$ cat src/rtl/serial_arith_pkg.sv
// Shared definitions for the serial arithmetic datapath (subtractor and adder).
// Contents:
//   state_e - sequencer state encoding, also used by the serial adder controller.
package serial_arith_pkg;

    typedef enum logic [1:0] {
        ST_IDLE  = 2'd0,
        ST_SHIFT = 2'd1,
        ST_DONE  = 2'd2
    } state_e;

endpackage

$ cat src/rtl/full_subtractor.sv
// One-bit full subtractor: computes a - b - bin.
// Ports:
//   a, b  in  minuend / subtrahend bits
//   bin   in  borrow in
//   d     out difference bit
//   bout  out borrow out
module full_subtractor (
    input  logic a,
    input  logic b,
    input  logic bin,
    output logic d,
    output logic bout
);

    assign d    = a ^ b ^ bin;
    // A borrow leaves this bit when b exceeds a, or when a == b and a borrow came in.
    assign bout = (~a & b) | (~(a ^ b) & bin);

endmodule

$ cat src/rtl/serial_subtractor.sv
// Bit-serial subtractor: diff = a - b (mod 2^WIDTH), one bit per clock, LSB first.
// Ports:
//   clk        in   rising-edge clock
//   reset      in   synchronous, active-low reset
//   start      in   operation request, sampled only while idle
//   a, b       in   minuend / subtrahend, captured when start is accepted
//   busy       out  high while bits are being shifted
//   done       out  one-cycle pulse when diff/borrow hold the new result
//   diff       out  registered result
//   borrow     out  registered final borrow (1 when a < b, unsigned)
//   state_dbg  out  current sequencer state
//
// Handshake: start is accepted on any clock edge where the block is idle and
// start is high; a and b are captured on that same edge. Starts seen while
// busy or while done is high are dropped, not queued. After acceptance busy
// stays high for WIDTH cycles, then done pulses for one cycle, and diff/borrow
// stay stable from that pulse until the next accepted start.
module serial_subtractor
    import serial_arith_pkg::*;
#(
    parameter int WIDTH = 4
) (
    input  logic             clk,
    input  logic             reset,
    input  logic             start,
    input  logic [WIDTH-1:0] a,
    input  logic [WIDTH-1:0] b,
    output logic             busy,
    output logic             done,
    output logic [WIDTH-1:0] diff,
    output logic             borrow,
    output state_e           state_dbg
);

    localparam int CNT_W = $clog2(WIDTH + 1);

    state_e           state;
    state_e           state_next;
    logic [WIDTH-1:0] op_a;
    logic [WIDTH-1:0] op_b;
    logic             br_q;
    logic [CNT_W-1:0] cnt;
    logic             last_bit;
    logic             d_bit;
    logic             bo_bit;

    full_subtractor u_fs (
        .a    (op_a[0]),
        .b    (op_b[0]),
        .bin  (br_q),
        .d    (d_bit),
        .bout (bo_bit)
    );

    assign last_bit  = (cnt == CNT_W'(WIDTH - 1));
    assign state_dbg = state;

    always_comb begin
        state_next = state;
        case (state)
            ST_IDLE:  if (start)    state_next = ST_SHIFT;
            ST_SHIFT: if (last_bit) state_next = ST_DONE;
            ST_DONE:                state_next = ST_IDLE;
            default:                state_next = ST_IDLE;
        endcase
    end

    always_ff @(posedge clk) begin
        if (!reset) begin
            state  <= ST_IDLE;
            op_a   <= '0;
            op_b   <= '0;
            br_q   <= 1'b0;
            cnt    <= '0;
            diff   <= '0;
            borrow <= 1'b0;
            busy   <= 1'b0;
            done   <= 1'b0;
        end else begin
            state <= state_next;
            // busy/done are registered from the next state so they line up
            // exactly with the state they describe.
            busy  <= (state_next == ST_SHIFT);
            done  <= (state_next == ST_DONE);
            case (state)
                ST_IDLE: begin
                    if (start) begin
                        op_a   <= a;
                        op_b   <= b;
                        br_q   <= 1'b0;
                        cnt    <= '0;
                        diff   <= '0;
                        borrow <= 1'b0;
                    end
                end
                ST_SHIFT: begin
                    op_a <= op_a >> 1;
                    op_b <= op_b >> 1;
                    // Result enters at the MSB so after WIDTH shifts bit 0 is the LSB.
                    diff <= {d_bit, diff[WIDTH-1:1]};
                    br_q <= bo_bit;
                    cnt  <= cnt + CNT_W'(1);
                    if (last_bit) begin
                        borrow <= bo_bit;
                    end
                end
                default: begin
                end
            endcase
        end
    end

endmodule

$ cat config.mk
export PLATFORM = asap7
export DESIGN_NAME = serial_subtractor
export DESIGN_NICKNAME = d
export VERILOG_FILES = /design/src/rtl/serial_arith_pkg.sv /design/src/rtl/full_subtractor.sv /design/src/rtl/serial_subtractor.sv
export SDC_FILE = /design/constraint.sdc
export NUM_CORES = 1
export LEC_CHECK = 0
export BUFFER_PORTS_ARGS = -buffer_cell BUFx2_ASAP7_75t_R
export CAP_MARGIN = 10
export CORE_AREA = 3 3 9.8 10
export CORNER = TC
export CTS_BUF_LIST = BUFx4_ASAP7_75t_R BUFx8_ASAP7_75t_R
export CTS_CLUSTER_SIZE = 12
export DETAILED_ROUTE_END_ITERATION = 7
export DIE_AREA = 0 0 12.8 13
export GPL_TIMING_DRIVEN = 0
export PLACE_DENSITY_LB_ADDON = 0.12
export SLEW_MARGIN = 25
export SYNTH_ARGS = -nofsm -noshare
export SYNTH_HDL_FRONTEND = slang
export SYNTH_SLANG_ARGS = --single-unit
$ cat constraint.sdc
# times in ps, capacitances in fF
create_clock -name clk -period 170 [get_ports clk]
set_input_delay 17 -clock clk [delete_from_list [all_inputs] [get_ports clk]]
set_output_delay 17 -clock clk [all_outputs]
set_load 2 [all_outputs]
# ---- Yosys cells after proc, flatten, opt, wreduce, memory -nomap -nowiden
# Cells that the tools add are included.
dict set report classes {
  add_sub_neg 1
  multipliers 0
  n_div 0
  n_lt_le_gt_ge 0
  eq_ne 6
  shifts 0
  mux 15
  bitwise 7
  n_reduce_logical 4
}
# operator n
set ops {}
lappend ops {{$pmux 4 s2} 3}
lappend ops {{$mux 4} 3}
lappend ops {{$pmux 3 s2} 1}
lappend ops {{$eq 2x1->1 const B} 2}
lappend ops {{$mux 2} 2}
lappend ops {{$ne 2x2->1 const B} 2}
lappend ops {{$pmux 1 s2} 2}
lappend ops {{$pmux 2 s2} 1}
lappend ops {{$add 3x1->3 const B} 1}
lappend ops {{$eq 3x2->1 const B} 1}
lappend ops {{$mux 3} 1}
lappend ops {{$reduce_and 3->1} 1}
lappend ops {{$and 1x1->1} 2}
lappend ops {{$eq 2x2->1 const B} 1}
lappend ops {{$logic_not 2->1} 1}
lappend ops {{$mux 1} 2}
lappend ops {{$not 1->1} 2}
lappend ops {{$reduce_and 2->1} 1}
lappend ops {{$reduce_bool 2->1} 1}
lappend ops {{$xor 1x1->1} 2}
lappend ops {{$or 1x1->1} 1}
dict set report word_totals {
  ff_bits 21
  latchBits 0
  mem_bits_rw 0
  mem_bits_ro 0
  inputBits 11
  out_inout_bits 9
  mem_count 0
}

# ---- Depth between registers and ports, before layout
# Gate-level depths: netlist of run 1.
dict set report logic_depth {
  word_depth 6
  mapped_depth 6
}

# ---- Modules after synthesis
# A second synthesis of run 1 with hierarchy kept.
dict set report hier_totals {
  hier_cells 105
  area_unflattened_um2 13.574
}
# module n_inst cells_per_inst area_per_inst_um2 seq_area_each_um2
set modules_own_cells {}
lappend modules_own_cells {serial_subtractor 1 102 13.224 5.540}
lappend modules_own_cells {full_subtractor 1 3 0.350 0.000}

# ---- Least setup slack after synthesis of run 1
# No wires, ideal clock.
dict set report synth_timing {
  kind {flip-flop to flip-flop}
  start {register, netlist name busy}
  end {register op_a[0]}
  arrival_ps 183.3
  setup_slack_ps -33.4
  path_stages_with_launch 5
  path_buffers 0
  synth_period_minus_slack_ps 203.4
  cell_sequence {DFFHQNx1 -> INVx4 -> NAND2x1 -> AND2x2 -> OA211x2}
}
# item line_no
set synth_lines {}
lappend synth_lines {{end signal: assignment} serial_subtractor.sv:97} ;# op_a <= op_a >> 1;
lappend synth_lines {{end: declaration} serial_subtractor.sv:39} ;# logic [WIDTH-1:0] op_a;

==> impl_metrics.py, run 1 <==
metrics = {
    "clock_tree": {
        "path_clk_slew_ps": 21,
        "cts_buffer_depth": 2,
        "clock_sinks": 19,
        "cts_root_buf": "BUFx4",
        "cts-htree-levels": 1,
        "cts_tree": "done",
        "worstSkewPairLatency_ps": 51,
        "numCtsBuffers": 3,
    },
    "timing": {
        "clock_skew_ps": 2.17,
        "slew_violations": 0,
        "worst_pin_slew_ps": 55.0,
        "rsz0062_at_grt": "true",
        "post-route-period-util_pct": 119,
        "slew_headroom_pct": 82.8,
        "period_minus_slack_ps": 203,
        "fin_ws_ps": -32.7,
        "hold_violations": 0,
        "setup_viol": 23,
        "fmax_mhz": 4930,
        "fin_tns_setup_ps": -485,
    },
    "critical_path": {
        "cp.arrival_ps": 243,
        "cp_common_cell": "OA21x2",
        "cp-end-kind": "flop",
        "path_max_fanout": 6,
        "cp.required_ps": 211,
        "path_class": "flop to flop",
        "worstPathCellList": "INVx4 -> BUFx6f -> OA21x2 -> OA21x2 -> OA21x2",
        "crit_slowest_cell": "DFFHQNx2",
        "reg2reg_setup_slack_ps": -33,
        "critPathLaunchType": "flop",
        "cpPeakStageDelay_ps": 76,
    },
    "power": {
        "comb_power_share_pct": 19.1,
        "p_switching_mw": 0.0689,
        "seq_power_share_pct": 51.4,
        "p_leak_nw": 17.6,
        "power_mw": 0.281,
        "ir_drop_v": 0.00267,
        "power.density_nw_per_um2": 15500,
        "p_int_mw": 0.212,
        "clkPwrFrac_pct": 29.6,
        "switching_share_pct": 24.5,
    },
    "detailed_routing": {
        "vias": 968,
        "drt_wl_total_um": 302,
        "viasPerCell": 5.23,
        "antenna_left": 0,
        "drt_first_pass_iters": 4,
        "drt_iter0_markers": 28,
        "drc": 0,
        "wl_per_cell_um": 1.63,
    },
    "cells_and_area": {
        "finish.utilization_pct": 39.8,
        "final_cells": 185,
        "drive_gt1_share_pct": 48.9,
        "area_growth_syn_to_layout_pct": 37.3,
        "final_cell_mix": "18 x BUFx2, 18 x DFFHQNx1, 16 x INVx1, 9 x BUFx6f",
        "stdcell_area_um2": 18.2,
        "diodes": 0,
        "nets": 148,
    },
    "placed_design": {
        "port_buffers": 18,
        "dpl-instance-area_um2": 16.1,
        "numPlacedInstances": 169,
        "dpl.hpwl_um": 232,
        "gp_congestion": 0.472,
    },
    "outcome": {
        "run_status": "finished, violations left",
        "violations": "negative setup slack",
    },
    "logic_synthesis": {
        "syn-num-nets": 113,
        "avgSynthCellArea_um2": 0.131,
        "synth.distinct_cells": 25,
        "synth_cells": 101,
        "synthesis.area_um2": 13.2,
        "synth-seq-cells": 19,
        "yosys_warnings": 1,
        "ys_seq_area_share_pct": 41.9,
    },
    "die": {
        "fp.coreArea_um2": 45.6,
        "rows": 25,
        "die_h_um": 13,
        "io_pins": 20,
        "die_area_um2": 166,
        "die_x_um": 12.8,
        "initial_core_util_pct": 29.0,
    },
    "global_route": {
        "grt_pass1_wl_um": 475,
        "grt_overflow": 0,
        "grt_max_degree": 11,
        "track_usage_pct": 2.31,
        "grt_pass1_vias": 988,
    },
    "job": {
        "cap_violations": 0,
    },
    "min_path": {
        "hp-class": "input pin to flop",
    },
}
==> repair_timing <==
action | CTS | global route
setup buffers | 7 | 1
cloned | 1 | 0
hold endpoints to repair | 4 | 0
hold buffers | 3 | 0
resized for setup | 17 | 3
pin swaps | 7 | 4
setup endpoints to repair | 21 | 23
==> critical path: cells and delay by family (launching register included) <==
family          cells  cell delay, ps
flops               1              76
compound gates      3              76
buf+inv             2              39
==> worst paths after layout <==
kind | from | endpoint | cells past startpoint
hold reg to reg | op_b[0]$_SDFFE_PN0P_ | op_b[0]$_SDFFE_PN0P_ | 1
hold / removal | b[3] | op_b[3]$_SDFFE_PN0P_ | 3
setup / recovery | busy$_SDFF_PN0_ | op_a[2]$_SDFFE_PN0P_ | 5
setup reg to reg | busy$_SDFF_PN0_ | op_a[2]$_SDFFE_PN0P_ | 5
==> area by class of cell <==
type                            instances  area [um^2]
Fill cell                             240         27.4
Buffer                                  6        0.685
Multi-Input combinational cell         58         6.24
Sequential cell                        19         5.55
Timing Repair Buffer                   30         2.90
Inverter                               18        0.904
Tap cell                               50         1.46
Clock buffer                            4        0.408
==> power by group through the flow <==
stage / clock network [mW] / registers (mW) / logic, mW
finish: 0.0830 / 0.144 / 0.0535
detailed placement: 0 / 0.149 / 0.0462
CTS: 0.0844 / 0.144 / 0.0542
global route: 0.0880 / 0.144 / 0.0565
floorplan: 0 / 0.149 / 0.0363
global placement: 0 / 0.149 / 0.0459
==> cells in the mapped netlist <==
library cell | n | area [um^2]
DFFHQNx1 | 19 | 5.54
INVx1 | 16 | 0.700
AO21x1 | 8 | 0.700
OA21x2 | 8 | 0.816
AND2x2 | 7 | 0.612
AND3x1 | 6 | 0.525
AO32x1 | 6 | 0.700
NAND2x1 | 6 | 0.525
BUFx2 | 3 | 0.219
OA211x2 | 3 | 0.350
AO22x1 | 2 | 0.262
AOI221x1 | 2 | 0.408
BUFx6f | 2 | 0.292
OR3x1 | 2 | 0.175
AND2x4 | 1 | 0.146
AND3x2 | 1 | 0.102
AND3x4 | 1 | 0.204
AO21x2 | 1 | 0.102
AOI21x1 | 1 | 0.117
BUFx3 | 1 | 0.0875
FAx1 | 1 | 0.204
INVx4 | 1 | 0.0875
INVx6 | 1 | 0.117
NOR2x1 | 1 | 0.0875
OAI22x1 | 1 | 0.146
==> per-layer routing <==
layer,wire [um],part of all wire [%],GRT usage (%),up-vias
M5,15,5.0,1.13,0
M4,39,13,1.90,12
M7,0,0,0,-
M1,-,-,-,408
M2,115,38,4.19,512
M3,132,44,4.19,36
M6,0,0,0,0
==> cell families (layout without fill, tap and decap cells) <==
logic type | count (synthesis) | after routing | share of synthesized area (%)
adder cells (fa/ha/maj) | 1 | 1 | 1.54
AND/OR/NAND/NOR | 25 | 25 | 18.0
buffers and inverters | 24 | 58 | 11.4
flip-flops | 19 | 19 | 41.9
AO/OA/AOI/OAI | 32 | 32 | 27.2
==> registers in the layout (all words and copies together), names as in the netlist <==
| register | cells |
|---|---|
| state_dbg | 1 |
| cnt | 3 |
| diff | 4 |
| busy | 1 |
| op_b | 4 |
| br_q | 1 |
| borrow | 1 |
| op_a | 4 |
==> stage by stage <==
step                      setup slack [ps]  hold slack [ps]
after detailed placement             -35.2             50.6
after global placement               -35.3             50.0
after floorplan                      -25.8             31.0
final                                -32.7             2.02
after global routing                 -39.8            0.251
after CTS                            -34.6             1.27
Note: power is estimated with default switching activity, not from simulation.
==> run 2: changes to the inputs <==
==> constraint.sdc (replaced) <==
# times in ps, capacitances in fF
create_clock -name clk -period 210 [get_ports clk]
set_input_delay 21 -clock clk [delete_from_list [all_inputs] [get_ports clk]]
set_output_delay 21 -clock clk [all_outputs]
set_load 2 [all_outputs]
==> impl_metrics.py, run 2 (synthesis gave the netlist of run 1 again) <==
metrics = {
    "critical_path": {
        "path_class": "flop to output pin",
        "worstPathCellList": "BUFx6f -> INVx6 -> BUFx2 -> BUFx2",
        "critical_path_buf_inv_count": 4,
        "r2r_cells": 6,
        "cp.required_ps": 189,
        "crit_slowest_cell": "DFFHQNx1",
        "reg2reg_setup_slack_ps": 7,
        "critPathLaunchType": "flop",
        "cp-end-kind": "output pin",
        "cp.arrival_ps": 183,
        "path_max_fanout": 9,
        "reg2reg_from": "state_dbg[1]$_SDFF_PN0_",
        "cp_common_cell": "BUFx2",
        "critical_path.top_delay_family": "buffers and inverters",
        "cpPeakStageDelay_ps": 57,
        "timing.rr.end": "op_a[0]$_SDFFE_PN0P_",
    },
    "die": {
        "die_x_um": 12.8,
        "initial_core_util_pct": 29.0,
        "fp.coreArea_um2": 45.6,
        "die_area_um2": 166,
        "die_h_um": 13,
        "io_pins": 20,
        "rows": 25,
    },
    "placed_design": {
        "port_buffers": 18,
        "numPlacedInstances": 169,
        "dpl.hpwl_um": 227,
        "gp_congestion": 0.472,
        "dpl-instance-area_um2": 16.0,
    },
    "min_path": {
        "hp-class": "input pin to flop",
        "min_to": "borrow$_SDFFE_PN0P_",
        "min_path_cells": 3,
        "min_from": "reset",
    },
    "cells_and_area": {
        "area_growth_syn_to_layout_pct": 26.0,
        "stdcell_area_um2": 16.7,
        "final_cell_mix": "22 x BUFx2, 18 x DFFHQNx1, 16 x INVx1, 8 x AO21x1, 8 x OA21x2",
        "fillers": 241,
        "layout_commonest_cell": "BUFx2",
        "diodes": 0,
        "top_regs": "diff x4, op_a x4, op_b x4",
        "nets": 139,
        "drive_gt1_share_pct": 44.4,
        "final_cells": 176,
    },
    "power": {
        "power.density_nw_per_um2": 13300,
        "clkPwrFrac_pct": 30.3,
        "switching_share_pct": 24.5,
        "p_int_mw": 0.167,
        "ir_drop_v": 0.00235,
        "seq_power_share_pct": 52.7,
        "p_leak_nw": 14.3,
        "comb_power_share_pct": 17.1,
        "p_switching_mw": 0.0543,
    },
    "detailed_routing": {
        "drt_first_pass_iters": 2,
        "drt_iter0_markers": 21,
        "viasPerCell": 5.24,
        "antenna_left": 0,
        "wl_per_cell_um": 1.63,
        "drt_wl_total_um": 286,
        "drc": 0,
        "vias": 922,
    },
    "timing": {
        "rsz0062_at_grt": "false",
        "clock_skew_ps": 2.23,
        "post-route-period-util_pct": 96.9,
        "setup_viol": 0,
        "slew_headroom_pct": 74.4,
        "worst_pin_slew_ps": 81.8,
        "fmax_mhz": 4910,
        "period_minus_slack_ps": 204,
        "hold_violations": 0,
        "slew_violations": 0,
    },
    "global_route": {
        "grt_pass1_vias": 948,
        "grt_overflow": 0,
        "track_usage_pct": 2.17,
        "grt_max_degree": 11,
        "grt_pass1_wl_um": 455,
    },
    "clock_tree": {
        "worstSkewPairLatency_ps": 51,
        "cts_root_buf": "BUFx4",
        "path_clk_slew_ps": 22,
        "cts_tree": "done",
        "cts_buffer_depth": 2,
        "clock_sinks": 19,
        "cts-htree-levels": 1,
        "numCtsBuffers": 3,
    },
    "outcome": {
        "run_status": "complete, no violations",
    },
    "job": {
        "cap_violations": 0,
    },
}
-- run 2: through the flow --
step / setup TNS, ps / power, mW / worst slack [ps] / utilization (%) / hold slack (ps)
2_1_floorplan: 0 / 0.150 / 6.62 / - / 35.0
3_3_place_gp: -14.4 / 0.158 / -7.38 / 35.1 / 54.1
3_5_place_dp: -17.2 / 0.158 / -8.94 / 35.1 / 54.5
4_1_cts: 0 / 0.224 / 2.18 / 36.7 / 2.46
5_1_grt: 0 / 0.229 / 0.358 / 36.6 / 2.46
6_report: 0 / 0.221 / 6.45 / 36.6 / 2.36
-- run 2: area by class of cell --
cell class	instances	area [um^2]	area share [%]
timing repair buffer	22	1.63	9.80
sequential	19	5.55	33.3
clock buffer	4	0.408	2.45
multi-input combinational	58	6.18	37.1
buffer	5	0.525	3.15
inverter	18	0.904	5.42
tap	50	1.46	8.75
-- run 2: worst min-delay path, stage by stage --
cell,delay [ps]
BUFx3,19
INVx1,17
AOI21x1,10
-- run 2: worst max path at each step --
stage / startpoint / end / slack [ps] / cells past startpoint
floorplan: busy$_SDFF_PN0_ / op_a[0]$_SDFFE_PN0P_ / 7 / 4
global placement: busy$_SDFF_PN0_ / op_b[2]$_SDFFE_PN0P_ / -7 / 4
detailed placement: busy$_SDFF_PN0_ / op_a[0]$_SDFFE_PN0P_ / -9 / 4
CTS: busy$_SDFF_PN0_ / state_dbg[0] / 2 / 3
global route: state_dbg[1]$_SDFF_PN0_ / state_dbg[1] / 0.4 / 4
finish: state_dbg[1]$_SDFF_PN0_ / state_dbg[1] / 6 / 4
-- run 2: layer usage --
metal  global-route usage [%]  wire length (um)
M7                          0                 0
M6                          0                 0
M5                       1.21                19
M4                       2.02                40
M3                       3.50               112
M2                       4.11               114
-- run 2: what timing repair did --
action,4_1_cts,5_1_grt
setup endpoints to repair,3,1
resized for setup,1,0
setup buffers,2,0
endpoints found under the hold margin,2,0
hold buffers,2,0
-- run 2: power groups by stage --
stage	combinational [mW]	clock (mW)	sequential, mW
2_1_floorplan	0.0291	0	0.120
3_3_place_gp	0.0368	0	0.121
3_5_place_dp	0.0369	0	0.121
4_1_cts	0.0389	0.0685	0.117
5_1_grt	0.0402	0.0716	0.117
6_report	0.0378	0.0670	0.117
==> run 3: changes to the inputs <==
--- a/config.mk
+++ b/config.mk
@@ -14,8 +14,8 @@
 export DETAILED_ROUTE_END_ITERATION = 7
 export DIE_AREA = 0 0 12.8 13
 export GPL_TIMING_DRIVEN = 0
+export HOLD_SLACK_MARGIN = 12.0
 export PLACE_DENSITY_LB_ADDON = 0.12
-export SLEW_MARGIN = 25
 export SYNTH_ARGS = -nofsm -noshare
 export SYNTH_HDL_FRONTEND = slang
 export SYNTH_SLANG_ARGS = --single-unit
==> impl_metrics.py, run 3 (synthesis gave the netlist of run 1 again) <==
metrics = {
    "outcome": {
        "run_status": "complete, no violations",
    },
    "die": {
        "die_area_um2": 166,
        "fp.coreArea_um2": 45.6,
        "initial_core_util_pct": 29.0,
        "die_x_um": 12.8,
        "rows": 25,
        "io_pins": 20,
        "die_h_um": 13,
    },
    "timing": {
        "hold_violations": 0,
        "slew_violations": 0,
        "rsz0062_at_grt": "false",
        "setup_viol": 0,
        "slew_headroom_pct": 74.8,
        "post-route-period-util_pct": 96.9,
        "fmax_mhz": 4910,
        "period_minus_slack_ps": 204,
        "worst_pin_slew_ps": 80.8,
        "clock_skew_ps": 2.22,
    },
    "detailed_routing": {
        "antenna_left": 0,
        "wl_per_cell_um": 1.59,
        "drt_wl_total_um": 287,
        "vias": 959,
        "drt_iter0_markers": 22,
        "drt_first_pass_iters": 3,
        "viasPerCell": 5.30,
        "drc": 0,
    },
    "min_path": {
        "hp-class": "input pin to flop",
        "min_path_cells": 4,
        "min_to": "op_b[0]$_SDFFE_PN0P_",
        "min_from": "b[0]",
    },
    "critical_path": {
        "cp.arrival_ps": 243,
        "path_class": "flop to flop",
        "critPathLaunchType": "flop",
        "reg2reg_setup_slack_ps": 6,
        "cp.required_ps": 250,
        "cp-end-kind": "flop",
        "reg2reg_from": "state_dbg[1]$_SDFF_PN0_",
        "r2r_cells": 6,
        "timing.rr.end": "op_a[0]$_SDFFE_PN0P_",
        "path_max_fanout": 10,
    },
    "global_route": {
        "grt_max_degree": 11,
        "use_m3_pct": 3.63,
        "m4_usage_pct": 1.78,
        "grt_overflow": 0,
        "grt_pass1_vias": 970,
        "track_usage_pct": 2.19,
        "grt-busiest-layer": "M2",
        "grt_pass1_wl_um": 461,
        "grt_util_m2_pct": 4.33,
    },
    "power": {
        "ir_drop_v": 0.00235,
        "power.density_nw_per_um2": 13100,
        "power_mw": 0.223,
        "p_leak_nw": 14.7,
    },
    "placed_design": {
        "dpl.hpwl_um": 227,
        "gp_congestion": 0.472,
        "port_buffers": 18,
        "numPlacedInstances": 169,
    },
    "clock_tree": {
        "cts_buffer_depth": 2,
        "worstSkewPairLatency_ps": 51,
        "cts-htree-levels": 1,
        "path_clk_slew_ps": 21,
        "cts_tree": "done",
        "numCtsBuffers": 3,
        "clock_sinks": 19,
        "cts_root_buf": "BUFx4",
    },
    "cells_and_area": {
        "area_growth_syn_to_layout_pct": 28.8,
        "finish.utilization_pct": 37.4,
        "final_cell_mix": "27 x BUFx2, 18 x DFFHQNx1, 16 x INVx1, 8 x AO21x1, 8 x OA21x2",
        "drive_gt1_share_pct": 46.6,
        "layout_commonest_cell": "BUFx2",
        "nets": 144,
        "top_regs": "diff x4, op_a x4, op_b x4",
        "final_cells": 181,
        "diodes": 0,
    },
    "job": {
        "cap_violations": 0,
    },
}
## run 3: through the flow
step	hold slack (ps)	setup TNS, ps	setup slack, ps	instance area [um^2]
detailed placement	54.5	-17.2	-8.94	16.0
floorplan	35.0	0	6.62	13.2
finish	14.2	0	6.49	17.0
CTS	13.9	0	2.18	17.1
global placement	54.1	-14.4	-7.38	16.0
global route	13.1	0	0.358	17.0
## run 3: worst max-delay path, stage by stage (launching register included)
cell and delay [ps]:
DFFHQNx1 56, BUFx6f 25, INVx6 9, AO21x2 34, BUFx6f 26, NAND2x1 11, OA211x2 28
## run 3: power by group
group	total [mW]	switching, mW	internal, mW	leakage, nW
Clock	0.0667	0.0324	0.0343	0.477
Sequential	0.117	0.00356	0.113	4.29
Combinational	0.0393	0.0184	0.0209	9.92
## run 3: metal layers
metal	wire length, um	vias up	part of all wire [%]
M7	0	-	0
M6	0	0	0
M5	16	0	5.6
M4	37	9	13
M3	116	30	40
M2	116	520	40
M1	-	400	-
## run 3: cell type report
type	count	area [um^2]
fill	245	28.5
multi-input combinational	58	6.18
sequential	19	5.55
timing repair buffer	27	2.00
tap	50	1.46
inverter	18	0.904
buffer	5	0.525
clock buffer	4	0.408
## run 3: worst max path at each step
stage,start,endpoint,slack (ps),cells past startpoint
3_5_place_dp,busy$_SDFF_PN0_,op_a[0]$_SDFFE_PN0P_,-9,4
2_1_floorplan,busy$_SDFF_PN0_,op_a[0]$_SDFFE_PN0P_,7,4
4_1_cts,busy$_SDFF_PN0_,state_dbg[0],2,3
5_1_grt,state_dbg[1]$_SDFF_PN0_,state_dbg[1],0.4,4
6_report,state_dbg[1]$_SDFF_PN0_,op_a[0]$_SDFFE_PN0P_,6,6
3_3_place_gp,busy$_SDFF_PN0_,op_b[2]$_SDFFE_PN0P_,-7,4
## run 3: timing repair
| item | 4_1_cts | 5_1_grt |
|---|---|---|
| resized for setup | 1 | 0 |
| hold endpoints to repair | 8 | 0 |
| setup buffers | 2 | 0 |
| endpoints found under the setup margin | 3 | 1 |
| hold buffers | 7 | 0 |
